**src/rtl/cdr_loop_filter.sv**
```systemverilog
// Second-order CDR loop filter: majority-decimated bang-bang votes drive a saturating
// frequency integrator and a wrapping phase accumulator. Optional lock detector: CDR_LOCK_DET_EN.
module cdr_loop_filter #(
   parameter int PI_WIDTH   = 10,
   parameter int FRAC_WIDTH = 5,
   parameter int FI_WIDTH   = 16,
   parameter int KP_SHIFT   = 3,
   parameter int DECIM      = 4,
   parameter int RUN_MAX    = 4,
   parameter int LOCK_CNT   = 64
) (
   input  logic                CLK,
   input  logic                RST_n,
   input  logic                phe_valid,
   input  logic [1:0]          phe,
   input  logic [1:0]          ki_sel,
   input  logic                freeze,
   output logic [PI_WIDTH-1:0] control2PMIX,
   output logic                ctrl_valid,
   output logic [FI_WIDTH-1:0] freq_word,
   output logic                locked
);

   localparam int PW = PI_WIDTH + FRAC_WIDTH;
   localparam int CW = $clog2(DECIM + 1);
   localparam int SW = CW + 1;
   localparam int FW = FI_WIDTH + 2;
   localparam logic [FW-1:0] FI_MAX = {3'b000, {(FI_WIDTH-1){1'b1}}};
   localparam logic [FW-1:0] FI_MIN = {3'b111, {(FI_WIDTH-1){1'b0}}};

   // Sign-extend or truncate the integrator to the accumulator width (PA arithmetic is modulo).
   function automatic logic [PW-1:0] fi_to_pa(input logic [FI_WIDTH-1:0] v);
      logic [PW-1:0] r;
      int            j;
      r = {PW{1'b0}};
      for (int i = 0; i < PW; i++) begin
         j    = (i < FI_WIDTH) ? i : FI_WIDTH - 1;
         r[i] = v[j];
      end
      return r;
   endfunction

   logic [SW-1:0]       sum_q, sum_d, pv_s, sum_new_s;
   logic [CW-1:0]       cnt_q, cnt_d;
   logic                upd_q, upd_d;
   logic [1:0]          vote_q, vote_d;
   logic [FI_WIDTH-1:0] fi_q, fi_d;
   logic [PW-1:0]       pa_q, pa_d, kp_s;
   logic                pend_q, pend_d;
   logic [PI_WIDTH-1:0] ctrl_q, ctrl_d;
   logic                ctrl_valid_q, ctrl_valid_d;
   logic signed [FW-1:0] fi_sum_s, inc_s;

`ifdef CDR_LOCK_DET_EN
   localparam int RW = $clog2(RUN_MAX + 1);
   localparam int LW = $clog2(LOCK_CNT + 1);
   logic [RW-1:0] run_q, run_d;
   logic [1:0]    last_q, last_d;
   logic [LW-1:0] lock_q, lock_d;
   logic          locked_q, locked_d;
`endif

   // Next-state logic for decimator, integrators, output stage and lock detector.
   always_comb begin
      sum_d        = sum_q;
      cnt_d        = cnt_q;
      upd_d        = 1'b0;
      vote_d       = vote_q;
      fi_d         = fi_q;
      pa_d         = pa_q;
      pend_d       = pend_q;
      ctrl_d       = ctrl_q;
      ctrl_valid_d = 1'b0;
      inc_s        = {{FI_WIDTH{vote_q[1]}}, vote_q} << ki_sel;
      fi_sum_s     = {{2{fi_q[FI_WIDTH-1]}}, fi_q} + inc_s;
      kp_s         = {{(PW-2){vote_q[1]}}, vote_q} << KP_SHIFT;
`ifdef CDR_LOCK_DET_EN
      run_d    = run_q;
      last_d   = last_q;
      lock_d   = lock_q;
      locked_d = locked_q;
`endif
      case (phe)
         2'b01:   pv_s = {{(SW-1){1'b0}}, 1'b1};
         2'b10:   pv_s = {SW{1'b1}};
         default: pv_s = {SW{1'b0}};
      endcase
      sum_new_s = sum_q + pv_s;

      if (freeze) begin
         sum_d = {SW{1'b0}};
         cnt_d = {CW{1'b0}};
      end else begin
         if (phe_valid) begin
            if (cnt_q == CW'(DECIM - 1)) begin
               if (sum_new_s == {SW{1'b0}}) begin
                  vote_d = 2'b00;
               end else if (sum_new_s[SW-1]) begin
                  vote_d = 2'b11;
               end else begin
                  vote_d = 2'b01;
               end
               upd_d = 1'b1;
               sum_d = {SW{1'b0}};
               cnt_d = {CW{1'b0}};
            end else begin
               sum_d = sum_new_s;
               cnt_d = cnt_q + CW'(1);
            end
         end else begin
            sum_d = sum_q;
         end

         if (pend_q) begin
            ctrl_d       = pa_q[PW-1:FRAC_WIDTH];
            ctrl_valid_d = 1'b1;
            pend_d       = 1'b0;
         end else begin
            pend_d = 1'b0;
         end

         // PA uses the pre-update FI; FI saturates, PA wraps.
         if (upd_q) begin
            if (fi_sum_s > $signed(FI_MAX)) begin
               fi_d = FI_MAX[FI_WIDTH-1:0];
            end else if (fi_sum_s < $signed(FI_MIN)) begin
               fi_d = FI_MIN[FI_WIDTH-1:0];
            end else begin
               fi_d = fi_sum_s[FI_WIDTH-1:0];
            end
            pa_d   = pa_q + fi_to_pa(fi_q) + kp_s;
            pend_d = 1'b1;
`ifdef CDR_LOCK_DET_EN
            if (vote_q == 2'b00) begin
               run_d = {RW{1'b0}};
            end else if (vote_q == last_q) begin
               run_d = (run_q == RW'(RUN_MAX)) ? run_q : run_q + RW'(1);
            end else begin
               run_d = RW'(1);
            end
            last_d = vote_q;
            if (run_d == RW'(RUN_MAX)) begin
               lock_d = {LW{1'b0}};
            end else if (lock_q != LW'(LOCK_CNT)) begin
               lock_d = lock_q + LW'(1);
            end else begin
               lock_d = lock_q;
            end
            locked_d = (lock_d == LW'(LOCK_CNT));
`endif
         end else begin
            fi_d = fi_q;
         end
      end
   end

   // State and output registers.
   always_ff @(posedge CLK or negedge RST_n) begin
      if (!RST_n) begin
         sum_q        <= {SW{1'b0}};
         cnt_q        <= {CW{1'b0}};
         upd_q        <= 1'b0;
         vote_q       <= 2'b00;
         fi_q         <= {FI_WIDTH{1'b0}};
         pa_q         <= {PW{1'b0}};
         pend_q       <= 1'b0;
         ctrl_q       <= {PI_WIDTH{1'b0}};
         ctrl_valid_q <= 1'b0;
`ifdef CDR_LOCK_DET_EN
         run_q        <= {RW{1'b0}};
         last_q       <= 2'b00;
         lock_q       <= {LW{1'b0}};
         locked_q     <= 1'b0;
`endif
      end else begin
         sum_q        <= sum_d;
         cnt_q        <= cnt_d;
         upd_q        <= upd_d;
         vote_q       <= vote_d;
         fi_q         <= fi_d;
         pa_q         <= pa_d;
         pend_q       <= pend_d;
         ctrl_q       <= ctrl_d;
         ctrl_valid_q <= ctrl_valid_d;
`ifdef CDR_LOCK_DET_EN
         run_q        <= run_d;
         last_q       <= last_d;
         lock_q       <= lock_d;
         locked_q     <= locked_d;
`endif
      end
   end

   assign control2PMIX = ctrl_q;
   assign ctrl_valid   = ctrl_valid_q;
   assign freq_word    = fi_q;
`ifdef CDR_LOCK_DET_EN
   assign locked = locked_q;
`else
   assign locked = 1'b0;
`endif

endmodule
```
**config.mk**
```make
export PLATFORM = asap7
export DESIGN_NAME = cdr_loop_filter
export DESIGN_NICKNAME = d
export VERILOG_FILES = /design/src/rtl/cdr_loop_filter.sv
export SDC_FILE = /design/constraint.sdc
export NUM_CORES = 1
export LEC_CHECK = 0
export BUFFER_PORTS_ARGS = -buffer_cell BUFx4_ASAP7_75t_R
export CORE_MARGIN = 1
export CORE_UTILIZATION = 55
export CORNER = WC
export DETAILED_ROUTE_END_ITERATION = 8
export HOLD_SLACK_MARGIN = 12.0
export PLACE_DENSITY = 0.76
export SLEW_MARGIN = 20
export SYNTH_ARGS = -nofsm -noshare
export SYNTH_HDL_FRONTEND = slang
export SYNTH_SLANG_ARGS = --single-unit
```
**constraint.sdc**
```tcl
# times in ps, capacitances in fF
create_clock -name CLK -period 1225 [get_ports CLK]
set_clock_uncertainty 20 [all_clocks]
set_input_delay 61.25 -clock CLK [delete_from_list [all_inputs] [get_ports CLK]]
set_output_delay 61.25 -clock CLK [all_outputs]
set_load 1 [all_outputs]
```
==> flow_metrics.py, run 1 <==
metrics = {
    "floorplanning": {
        "placementRows": 40,
        "die_w_um": 12.9,
        "die_h_um": 12.9,
        "boundaryPins": 36,
        "start_util_pct": 55.8,
        "die-area_sq_um": 167,
        "core_sq_um": 117,
    },
    "synth": {
        "synth_area_leaders": "DFFASRHQNx1, XNOR2x2, AO21x1",
        "postSynthCellCount": 505,
        "synth_top_cell_by_area": "DFFASRHQNx1",
        "yosysWarnings": 1,
        "synth_top_area_share_pct": 30.7,
        "dominantRegCellSynth": "DFFASRHQNx1",
        "synth.avg_cell_area_sq_um": 0.130,
        "synth_seq_cells": 53,
        "synth.distinct_cells": 42,
        "syn_area_sq_um": 65.4,
        "seq_area_frac_synth_pct": 30.7,
        "synthArstFlopShare_pct": 100,
    },
    "global_routing": {
        "gr-usage-all-layers_pct": 9.32,
        "grt_pass1_wl_um": 2070,
        "grt_max_degree": 52,
        "first_global_vias": 4494,
        "gr-total-overflow": 0,
    },
    "layout": {
        "fin_util_pct": 62.3,
        "nets": 606,
        "area_growth_pct": 11.6,
        "stdcell_area_sq_um": 73.0,
        "diodes": 0,
        "drive_gt1_share_pct": 34.6,
    },
    "outcome": {
        "status": "finished clean",
    },
    "clock_network": {
        "root_buffer": "BUFx4",
        "cts.sinks": 53,
        "clk_pin_slew_worst_paths_ps": 46,
        "cts_tree": "built",
        "postCtsHoldBufs": 6,
        "cts-htree-levels": 2,
        "cts_buffer_depth": 2,
        "post-cts-setup-buffer-count": 0,
        "clock_latency_ps": 88,
        "cts_resized": 0,
        "cts_buffers": 5,
    },
    "routing": {
        "vias": 4774,
        "drt_iter0_drc": 130,
        "remaining_drc_errors": 0,
        "wl_per_cell_um": 1.89,
        "antenna_left": 0,
        "routed_wl_um": 1250,
        "first_pass_iters": 4,
        "via_per_inst": 7.20,
    },
    "sta": {
        "tightest_slew_ps": 230,
        "finalMaxSlewViolations": 0,
        "layout_setup_ws_ps": 210,
        "finalCriticalPeriod_ps": 1015,
        "fin_crit_sh_pct": 82.8,
        "rsz0062_at_grt": "no",
        "relSlewSlack_pct": 28.0,
        "fmaxAchievable_mhz": 985,
        "setup-tns-final_ps": 0,
        "setup_viol": 0,
        "hold_viol": 0,
    },
    "place": {
        "place_ws_ps": 222,
        "postPlaceCellArea_sq_um": 71.8,
        "io_buffer_count": 34,
        "dp_hpwl_um": 937,
        "place_congestion": 0.581,
    },
    "critical_path": {
        "crit_start": "vote_q[0]",
        "reg2reg_depth": 14,
        "endpoint": "freq_word[14]",
        "reg2reg_from": "vote_q[0]",
        "rrSetupSlack_ps": 210,
        "crit_fanout": 9,
        "worst_setup_path_start_kind": "flip-flop",
        "required_ps": 1289,
        "reg2reg_to": "freq_word[14]",
        "cp_data_arrival_time_ps": 1079,
        "end_kind": "flip-flop",
        "worstSetupPathType": "flip-flop to flip-flop",
    },
    "power_and_ir_drop": {
        "vdd.ir_drop.worst_v": 0.00228,
        "p_per_area_nw_per_um2": 3740,
        "leakagePower_nw": 728,
        "design_power_total_mw": 0.273,
    },
    "flow_run": {
        "cap_violations": 0,
    },
    "min_path": {
        "hold_path_class": "primary input to async pin",
    },
}
synthesized netlist by cell type (3+ instances only):
master	n
INVx1	64
NAND3x1	4
MAJx2	9
FAx1	16
AND3x1	15
AOI22x1	3
OA22x2	4
NOR2x1	18
OR4x1	13
OA21x2	33
XNOR2x2	25
NOR3x1	3
OR5x1	4
XOR2x2	11
BUFx3	3
AND4x1	6
AO21x1	44
AO32x1	3
DFFASRHQNx1	53
AO221x1	6
AND2x2	28
OR3x1	15
OAI22x1	4
OAI21x1	9
AOI21x1	6
OR2x2	19
NAND2x1	37
OA211x2	11
BUFx2	22
state kept, by name (all words and copies together), names as in the netlist:
name and count:
cnt_q 3, control2PMIX 10, ctrl_valid 1, freq_word 16, pa_q 15, pend_q 1, sum_q 4, upd_q 1
vote_q 2
routing by layer:
metal	global-route usage (%)	wire length, um	vias up
M7	0	0	-
M6	0	0	0
M5	2.11	26	0
M4	1.92	116	32
M3	20.1	661	318
M2	21.2	444	2644
M1	-	-	1780
logic make-up (layout without fill, tap and decap cells):
logic type	Yosys count	in the layout	synth area share, %
adders and majority gates	25	25	6.80
AOI/OAI and AO/OA	131	131	22.0
xor gates and xnor gates	36	36	8.83
buffers and inverters	91	117	7.58
other	2	54	0.134
and+or+nand+nor	167	167	24.0
DFF	53	53	30.7
how the worst min path moves through the flow:
| stage | start | endpoint | slack (ps) | cells after the start |
|---|---|---|---|---|
| detailed placement | sum_q[3] | sum_q[3] | 68 | 1 |
| global placement | sum_q[3] | sum_q[3] | 67 | 1 |
| global route | freeze | pend_q | 23 | 4 |
| floorplan | RST_n | cnt_q[0] | 13 | 0 |
| finish | RST_n | freq_word[12] | 24 | 3 |
| CTS | freeze | pend_q | 23 | 4 |
cell type report:
| class | count | area [sq um] |
|---|---|---|
| clock buffers | 6 | 0.583 |
| tie cells | 54 | 2.36 |
| clock inverters | 2 | 0.175 |
| well taps | 80 | 2.33 |
| multi-input cells | 359 | 40.3 |
| flip-flops and latches | 53 | 20.1 |
| repair buffers | 45 | 4.39 |
| inverters | 64 | 2.81 |
| fillers | 680 | 44.2 |
report_power, final:
group	total (mW)	switching (mW)	leakage [nW]	internal, mW
Sequential	0.0585	0.0110	133	0.0474
Combinational	0.194	0.0862	583	0.107
Clock	0.0205	0.0133	12.0	0.00711
worst max-delay path, stage by stage, from the launching register on:
cell and delay, ps:
DFFASRHQNx1 124, OR3x1 63, OR2x2 45, OA22x2 42
AO221x1 50, AO22x2 54, OR4x1 78, OA21x2 43
OR2x2 34, OA21x2 29, FAx1 179, OR2x2 84
NAND2x1 59, NOR3x1 45, OR4x1 60
cell usage in the layout (no fill, tap or decap), types with 16 or more instances in the layout:
master       Yosys  layout
AND2x2          28      28
FAx1            16      16
INVx1           64      63
XNOR2x2         25      25
OA21x2          33      33
BUFx4            0      39
AO21x1          44      44
NAND2x1         37      37
TIEHIx1          1      53
NOR2x1          18      18
DFFASRHQNx1     53      53
OR2x2           19      19
metrics by stage:
stage	hold WS, ps	cells
floorplan	13.0	557
global placement	66.8	647
detailed placement	67.7	649
CTS	23.2	663
global route	23.2	663
finish	24.2	663
(Power assumes the default switching activity.)
==> inputs of run 2 (changes only) <==
--- a/config.mk
+++ b/config.mk
@@ -11,7 +11,7 @@
 export CORNER = WC
 export DETAILED_ROUTE_END_ITERATION = 8
 export HOLD_SLACK_MARGIN = 12.0
-export PLACE_DENSITY = 0.76
+export PLACE_DENSITY = 0.78
 export SLEW_MARGIN = 20
 export SYNTH_ARGS = -nofsm -noshare
 export SYNTH_HDL_FRONTEND = slang
==> constraint.sdc (replaced) <==
# times in ps, capacitances in fF
create_clock -name CLK -period 890 [get_ports CLK]
set_clock_uncertainty 20 [all_clocks]
set_input_delay 44.5 -clock CLK [delete_from_list [all_inputs] [get_ports CLK]]
set_output_delay 44.5 -clock CLK [all_outputs]
set_load 1 [all_outputs]
==> flow_metrics.py, run 2 (same netlist as run 1, synthesis figures left out) <==
metrics = {
    "outcome": {
        "status": "finished clean",
    },
    "clock_network": {
        "clk_pin_slew_worst_paths_ps": 47,
        "cts.sinks": 53,
        "cts_buffer_depth": 2,
        "cts_buffers": 5,
        "cts-htree-levels": 2,
        "cts_tree": "built",
        "root_buffer": "BUFx4",
        "clock_latency_ps": 88,
    },
    "sta": {
        "tightest_slew_ps": 227,
        "finalMaxSlewViolations": 0,
        "hold_viol": 0,
        "relSlewSlack_pct": 29.0,
        "fin_crit_sh_pct": 97.0,
        "finalCriticalPeriod_ps": 863,
        "fmaxAchievable_mhz": 1160,
        "setup_viol": 0,
    },
    "critical_path": {
        "worstPathCellList": "OR3x1 > OR2x2 > OA22x2 > AO221x1 > AO22x2 > OR4x1 > OA21x2 > OR2x2 > OA21x2 > FAx1 > BUFx3 > OR2x6 > NAND2x2 > NOR3x1 > OR4x1",
        "required_ps": 953,
        "cp_num_buf_inv": 1,
        "worstSetupPathType": "flip-flop to flip-flop",
        "path_delay_family": "simple AND/OR/NAND/NOR gates",
        "end_kind": "flip-flop",
        "worst_setup_path_start_kind": "flip-flop",
        "cp_slowest_stage_delay_ps": 113,
        "cp_data_arrival_time_ps": 927,
        "crit_fanout": 5,
        "crit_slowest_cell": "DFFASRHQNx1",
    },
    "global_routing": {
        "grt_pass1_wl_um": 2100,
        "gr-total-overflow": 0,
        "first_global_vias": 4560,
        "gr-usage-all-layers_pct": 9.45,
        "grt_max_degree": 54,
    },
    "place": {
        "io_buffer_count": 34,
        "dp_hpwl_um": 937,
        "place_congestion": 0.579,
    },
    "floorplanning": {
        "core_sq_um": 117,
        "placementRows": 40,
        "boundaryPins": 36,
        "die_h_um": 12.9,
        "start_util_pct": 55.8,
        "die_w_um": 12.9,
        "die-area_sq_um": 167,
    },
    "layout": {
        "diodes": 0,
        "area_growth_pct": 15.9,
        "fin_util_pct": 64.7,
        "nets": 637,
        "largest_reg_flops": 16,
        "layout_commonest_cell": "INVx1",
        "drive_gt1_share_pct": 38.4,
        "layout_common_cells": "INVx1, DFFASRHQNx1, TIEHIx1, AO21x1, BUFx4",
    },
    "power_and_ir_drop": {
        "leakagePower_nw": 779,
        "p_per_area_nw_per_um2": 5170,
        "vdd.ir_drop.worst_v": 0.00332,
        "design_power_total_mw": 0.392,
    },
    "routing": {
        "wl_per_cell_um": 1.84,
        "drt_iter0_drc": 128,
        "routed_wl_um": 1280,
        "vias": 4929,
        "antenna_left": 0,
        "first_pass_iters": 3,
        "remaining_drc_errors": 0,
        "via_per_inst": 7.10,
    },
    "min_path": {
        "hold_path_class": "primary input to flip-flop",
    },
    "flow_run": {
        "cap_violations": 0,
    },
}
run 2: changes by cell type in the layout (fill, tap and decap cells not counted), sizes merged:
cell	delta
BUF	+31
run 2: metal layers:
layer	wire, um	GRT usage [%]	part of all wire, %
M7	0	0	0
M6	0	0	0
M5	22	1.91	1.7
M4	119	1.95	9.3
M3	683	20.8	54
M2	452	21.1	35
run 2: area by class of cell:
type | count | area, sq um
Sequential cell | 53 | 20.1
Clock inverter | 2 | 0.175
Timing Repair Buffer | 76 | 6.82
Inverter | 64 | 2.81
Tap cell | 80 | 2.33
Clock buffer | 6 | 0.583
Fill cell | 648 | 41.4
Tie cell | 54 | 2.36
Multi-Input combinational cell | 359 | 40.7
run 2: worst reg2reg max path, delay by kind of cell (launching register included):
kind / cells / stage delay, ps
AO/OA/AOI/OAI: 5 / 214
adder cells (fa/ha/maj): 1 / 90
flip-flops: 1 / 113
buffers and inverters: 1 / 45
AND/OR/NAND/NOR: 8 / 378
run 2: repair_timing:
item	in CTS	in global routing
hold buffers	8	0
hold endpoints to repair	62	0
pin swaps	3	9
setup buffers	3	11
setup endpoints to repair	9	10
run 2: metrics by stage:
stage               setup WS [ps]  setup TNS (ps)  instance area, sq um  hold slack, ps  cells
floorplan                   -72.3            -774                  67.9           -3.75    557
global placement           -0.432          -0.432                  72.8            62.5    662
detailed placement          -17.2           -69.8                  73.0            64.1    664
CTS                          7.89               0                  74.7            13.7    683
global route                -1.72           -1.72                  75.8            14.2    694
finish                       26.6               0                  75.8            15.1    694
run 2: path summary, 6_finish.rpt:
| check | startpoint | to | slack [ps] | depth (start not counted) |
|---|---|---|---|---|
| worst max-delay path | vote_q[0] | freq_word[14] | 27 | 15 |
| worst min-delay path | freeze | cnt_q[0] | 15 | 4 |
| worst max register to register | vote_q[0] | freq_word[14] | 27 | 15 |
| worst min register to register | sum_q[3] | sum_q[3] | 68 | 1 |
| max in group asynchronous | RST_n | control2PMIX[1] | 789 | 4 |
| min in group asynchronous | RST_n | pa_q[14] | 16 | 4 |
run 2: power breakdown:
| part | total, mW | switching, mW | internal, mW |
|---|---|---|---|
| registers | 0.0776 | 0.0123 | 0.0652 |
| clock network | 0.0285 | 0.0187 | 0.00980 |
| logic | 0.286 | 0.127 | 0.159 |
==> inputs of run 3 (changes only) <==
--- a/config.mk
+++ b/config.mk
@@ -5,13 +5,16 @@
 export SDC_FILE = /design/constraint.sdc
 export NUM_CORES = 1
 export LEC_CHECK = 0
-export BUFFER_PORTS_ARGS = -buffer_cell BUFx4_ASAP7_75t_R
+export BUFFER_PORTS_ARGS = -buffer_cell BUFx2_ASAP7_75t_R
+export CELL_PAD_IN_SITES_DETAIL_PLACEMENT = 1
+export CELL_PAD_IN_SITES_GLOBAL_PLACEMENT = 1
 export CORE_MARGIN = 1
-export CORE_UTILIZATION = 55
+export CORE_UTILIZATION = 44
 export CORNER = WC
+export CTS_CLUSTER_DIAMETER = 5
 export DETAILED_ROUTE_END_ITERATION = 8
 export HOLD_SLACK_MARGIN = 12.0
-export PLACE_DENSITY = 0.78
+export PLACE_DENSITY_LB_ADDON = 0.1
 export SLEW_MARGIN = 20
 export SYNTH_ARGS = -nofsm -noshare
 export SYNTH_HDL_FRONTEND = slang
==> flow_metrics.py, run 3 (same netlist as run 1, synthesis figures left out) <==
metrics = {
    "global_routing": {
        "grt_max_degree": 36,
        "gr-usage-all-layers_pct": 9.06,
        "gr-total-overflow": 0,
        "grt_pass1_wl_um": 2320,
        "first_global_vias": 4776,
    },
    "clock_network": {
        "cts_buffers": 5,
        "clk_pin_slew_worst_paths_ps": 47,
        "cts-htree-levels": 2,
        "clock_latency_ps": 89,
        "cts_buffer_depth": 2,
        "cts.sinks": 53,
        "cts_tree": "built",
        "root_buffer": "BUFx4",
    },
    "flow_run": {
        "cap_violations": 0,
    },
    "min_path": {
        "hold_path_class": "primary input to flip-flop",
        "min_path_cells": 4,
    },
    "sta": {
        "fin_crit_sh_pct": 96.0,
        "finalMaxSlewViolations": 0,
        "setup-tns-final_ps": 0,
        "hold_viol": 0,
        "rsz0062_at_grt": "no",
        "relSlewSlack_pct": 38.1,
        "holdWs_ps": 15.8,
        "setup_viol": 0,
        "fmaxAchievable_mhz": 1170,
        "finalCriticalPeriod_ps": 855,
        "tightest_slew_ps": 198,
    },
    "floorplanning": {
        "core_sq_um": 144,
        "die-area_sq_um": 201,
        "die_w_um": 14.2,
        "die_h_um": 14.2,
        "start_util_pct": 45.3,
        "boundaryPins": 36,
        "placementRows": 44,
    },
    "power_and_ir_drop": {
        "p_clk_share_pct": 7.3,
        "leakagePower_nw": 758,
        "p_sw_mw": 0.160,
        "internal_power_mw": 0.232,
        "swShare_pct": 40.8,
        "p_per_area_nw_per_um2": 5200,
        "design_power_total_mw": 0.392,
        "seqPwrFrac_pct": 19.7,
        "p_comb_share_pct": 73.0,
        "vdd.ir_drop.worst_v": 0.00210,
    },
    "layout": {
        "layout.cells.non_filler": 707,
        "layout_common_cells": "BUFx2, INVx1, DFFASRHQNx1, TIEHIx1, AO21x1",
        "stdcell_area_sq_um": 75.4,
        "diodes": 0,
        "largest_reg_flops": 16,
        "layout_commonest_cell": "BUFx2",
        "drive_gt1_share_pct": 38.6,
        "area_growth_pct": 15.2,
        "nets": 642,
    },
    "routing": {
        "wl_per_cell_um": 2.04,
        "routed_wl_um": 1440,
        "via_per_inst": 6.95,
        "antenna_left": 0,
        "remaining_drc_errors": 0,
        "drt_iter0_drc": 163,
        "vias": 4912,
        "first_pass_iters": 4,
    },
    "critical_path": {
        "worst_setup_path_start_kind": "flip-flop",
        "crit_fanout": 5,
        "required_ps": 955,
        "cp_data_arrival_time_ps": 919,
        "end_kind": "flip-flop",
        "reg2reg_depth": 15,
        "worstSetupPathType": "flip-flop to flip-flop",
    },
    "place": {
        "io_buffer_count": 34,
        "numPlacedInstances": 683,
        "dp_hpwl_um": 1090,
        "place_congestion": 0.578,
        "postPlaceCellArea_sq_um": 73.2,
    },
    "outcome": {
        "status": "finished clean",
    },
}
-- run 3: cell count changes in the layout (fill, tap and decap cells not counted), sizes merged --
cell / before / now
BUF: 82 / 87
-- run 3: worst max-delay path, stage by stage, from the launching register on --
cell,delay (ps)
DFFASRHQNx1,113
OR3x1,60
OR2x2,45
OA22x2,42
AO221x1,49
AO22x2,45
OR4x1,69
OA21x2,41
OR2x2,34
OA21x2,29
FAx1,75
BUFx3,40
OR2x2,49
NAND2x2,41
NOR3x1,36
OR4x1,61
-- run 3: per-layer routing --
metal,routed length [um],track usage (%),up-vias
M4,106,2.17,41
M6,0,0,0
M3,745,19.1,224
M1,-,-,1851
M7,0,0,-
M2,556,20.7,2796
M5,34,1.88,0
-- run 3: power groups by stage --
stage          Clock [mW]  Combinational (mW)  Sequential (mW)
2_1_floorplan           0               0.241           0.0782
3_3_place_gp            0               0.276           0.0788
3_5_place_dp            0               0.279           0.0790
4_1_cts            0.0293               0.282           0.0775
5_1_grt            0.0308               0.299           0.0784
6_report           0.0288               0.286           0.0773
-- run 3: final timing paths --
check | from | endpoint | slack, ps
max | vote_q[0] | freq_word[14] | 35
min reg2reg | sum_q[3] | sum_q[3] | 71
min | freeze | pend_q | 16
max reg2reg | vote_q[0] | freq_word[14] | 35
max in group asynchronous | RST_n | freq_word[0] | 672
min in group asynchronous | RST_n | sum_q[1] | 27
-- run 3: repair_timing --
| action | in CTS | in global routing |
|---|---|---|
| gates resized for setup | 0 | 0 |
| pin swaps | 1 | 1 |
| setup endpoints to repair | 12 | 1 |
| endpoints found under the hold margin | 25 | 8 |
| hold buffers | 7 | 1 |
| setup buffers | 2 | 3 |
-- run 3: final cells by class --
cell class | count | area [sq um]
fillers | 1074 | 68.9
multi-input cells | 359 | 40.4
flip-flops and latches | 53 | 20.1
repair buffers | 81 | 6.40
inverters | 64 | 2.81
well taps | 88 | 2.57
tie cells | 54 | 2.36
clock buffers | 6 | 0.583
clock inverters | 2 | 0.175
-- run 3: per-stage QoR --
stage                     util (%)  worst slack, ps
after detailed placement      50.7            -21.3
after global routing          52.2             7.86
final                         52.2             35.4
after global placement        50.5             2.27
after floorplan                  -            -72.3
after CTS                     51.7             12.6
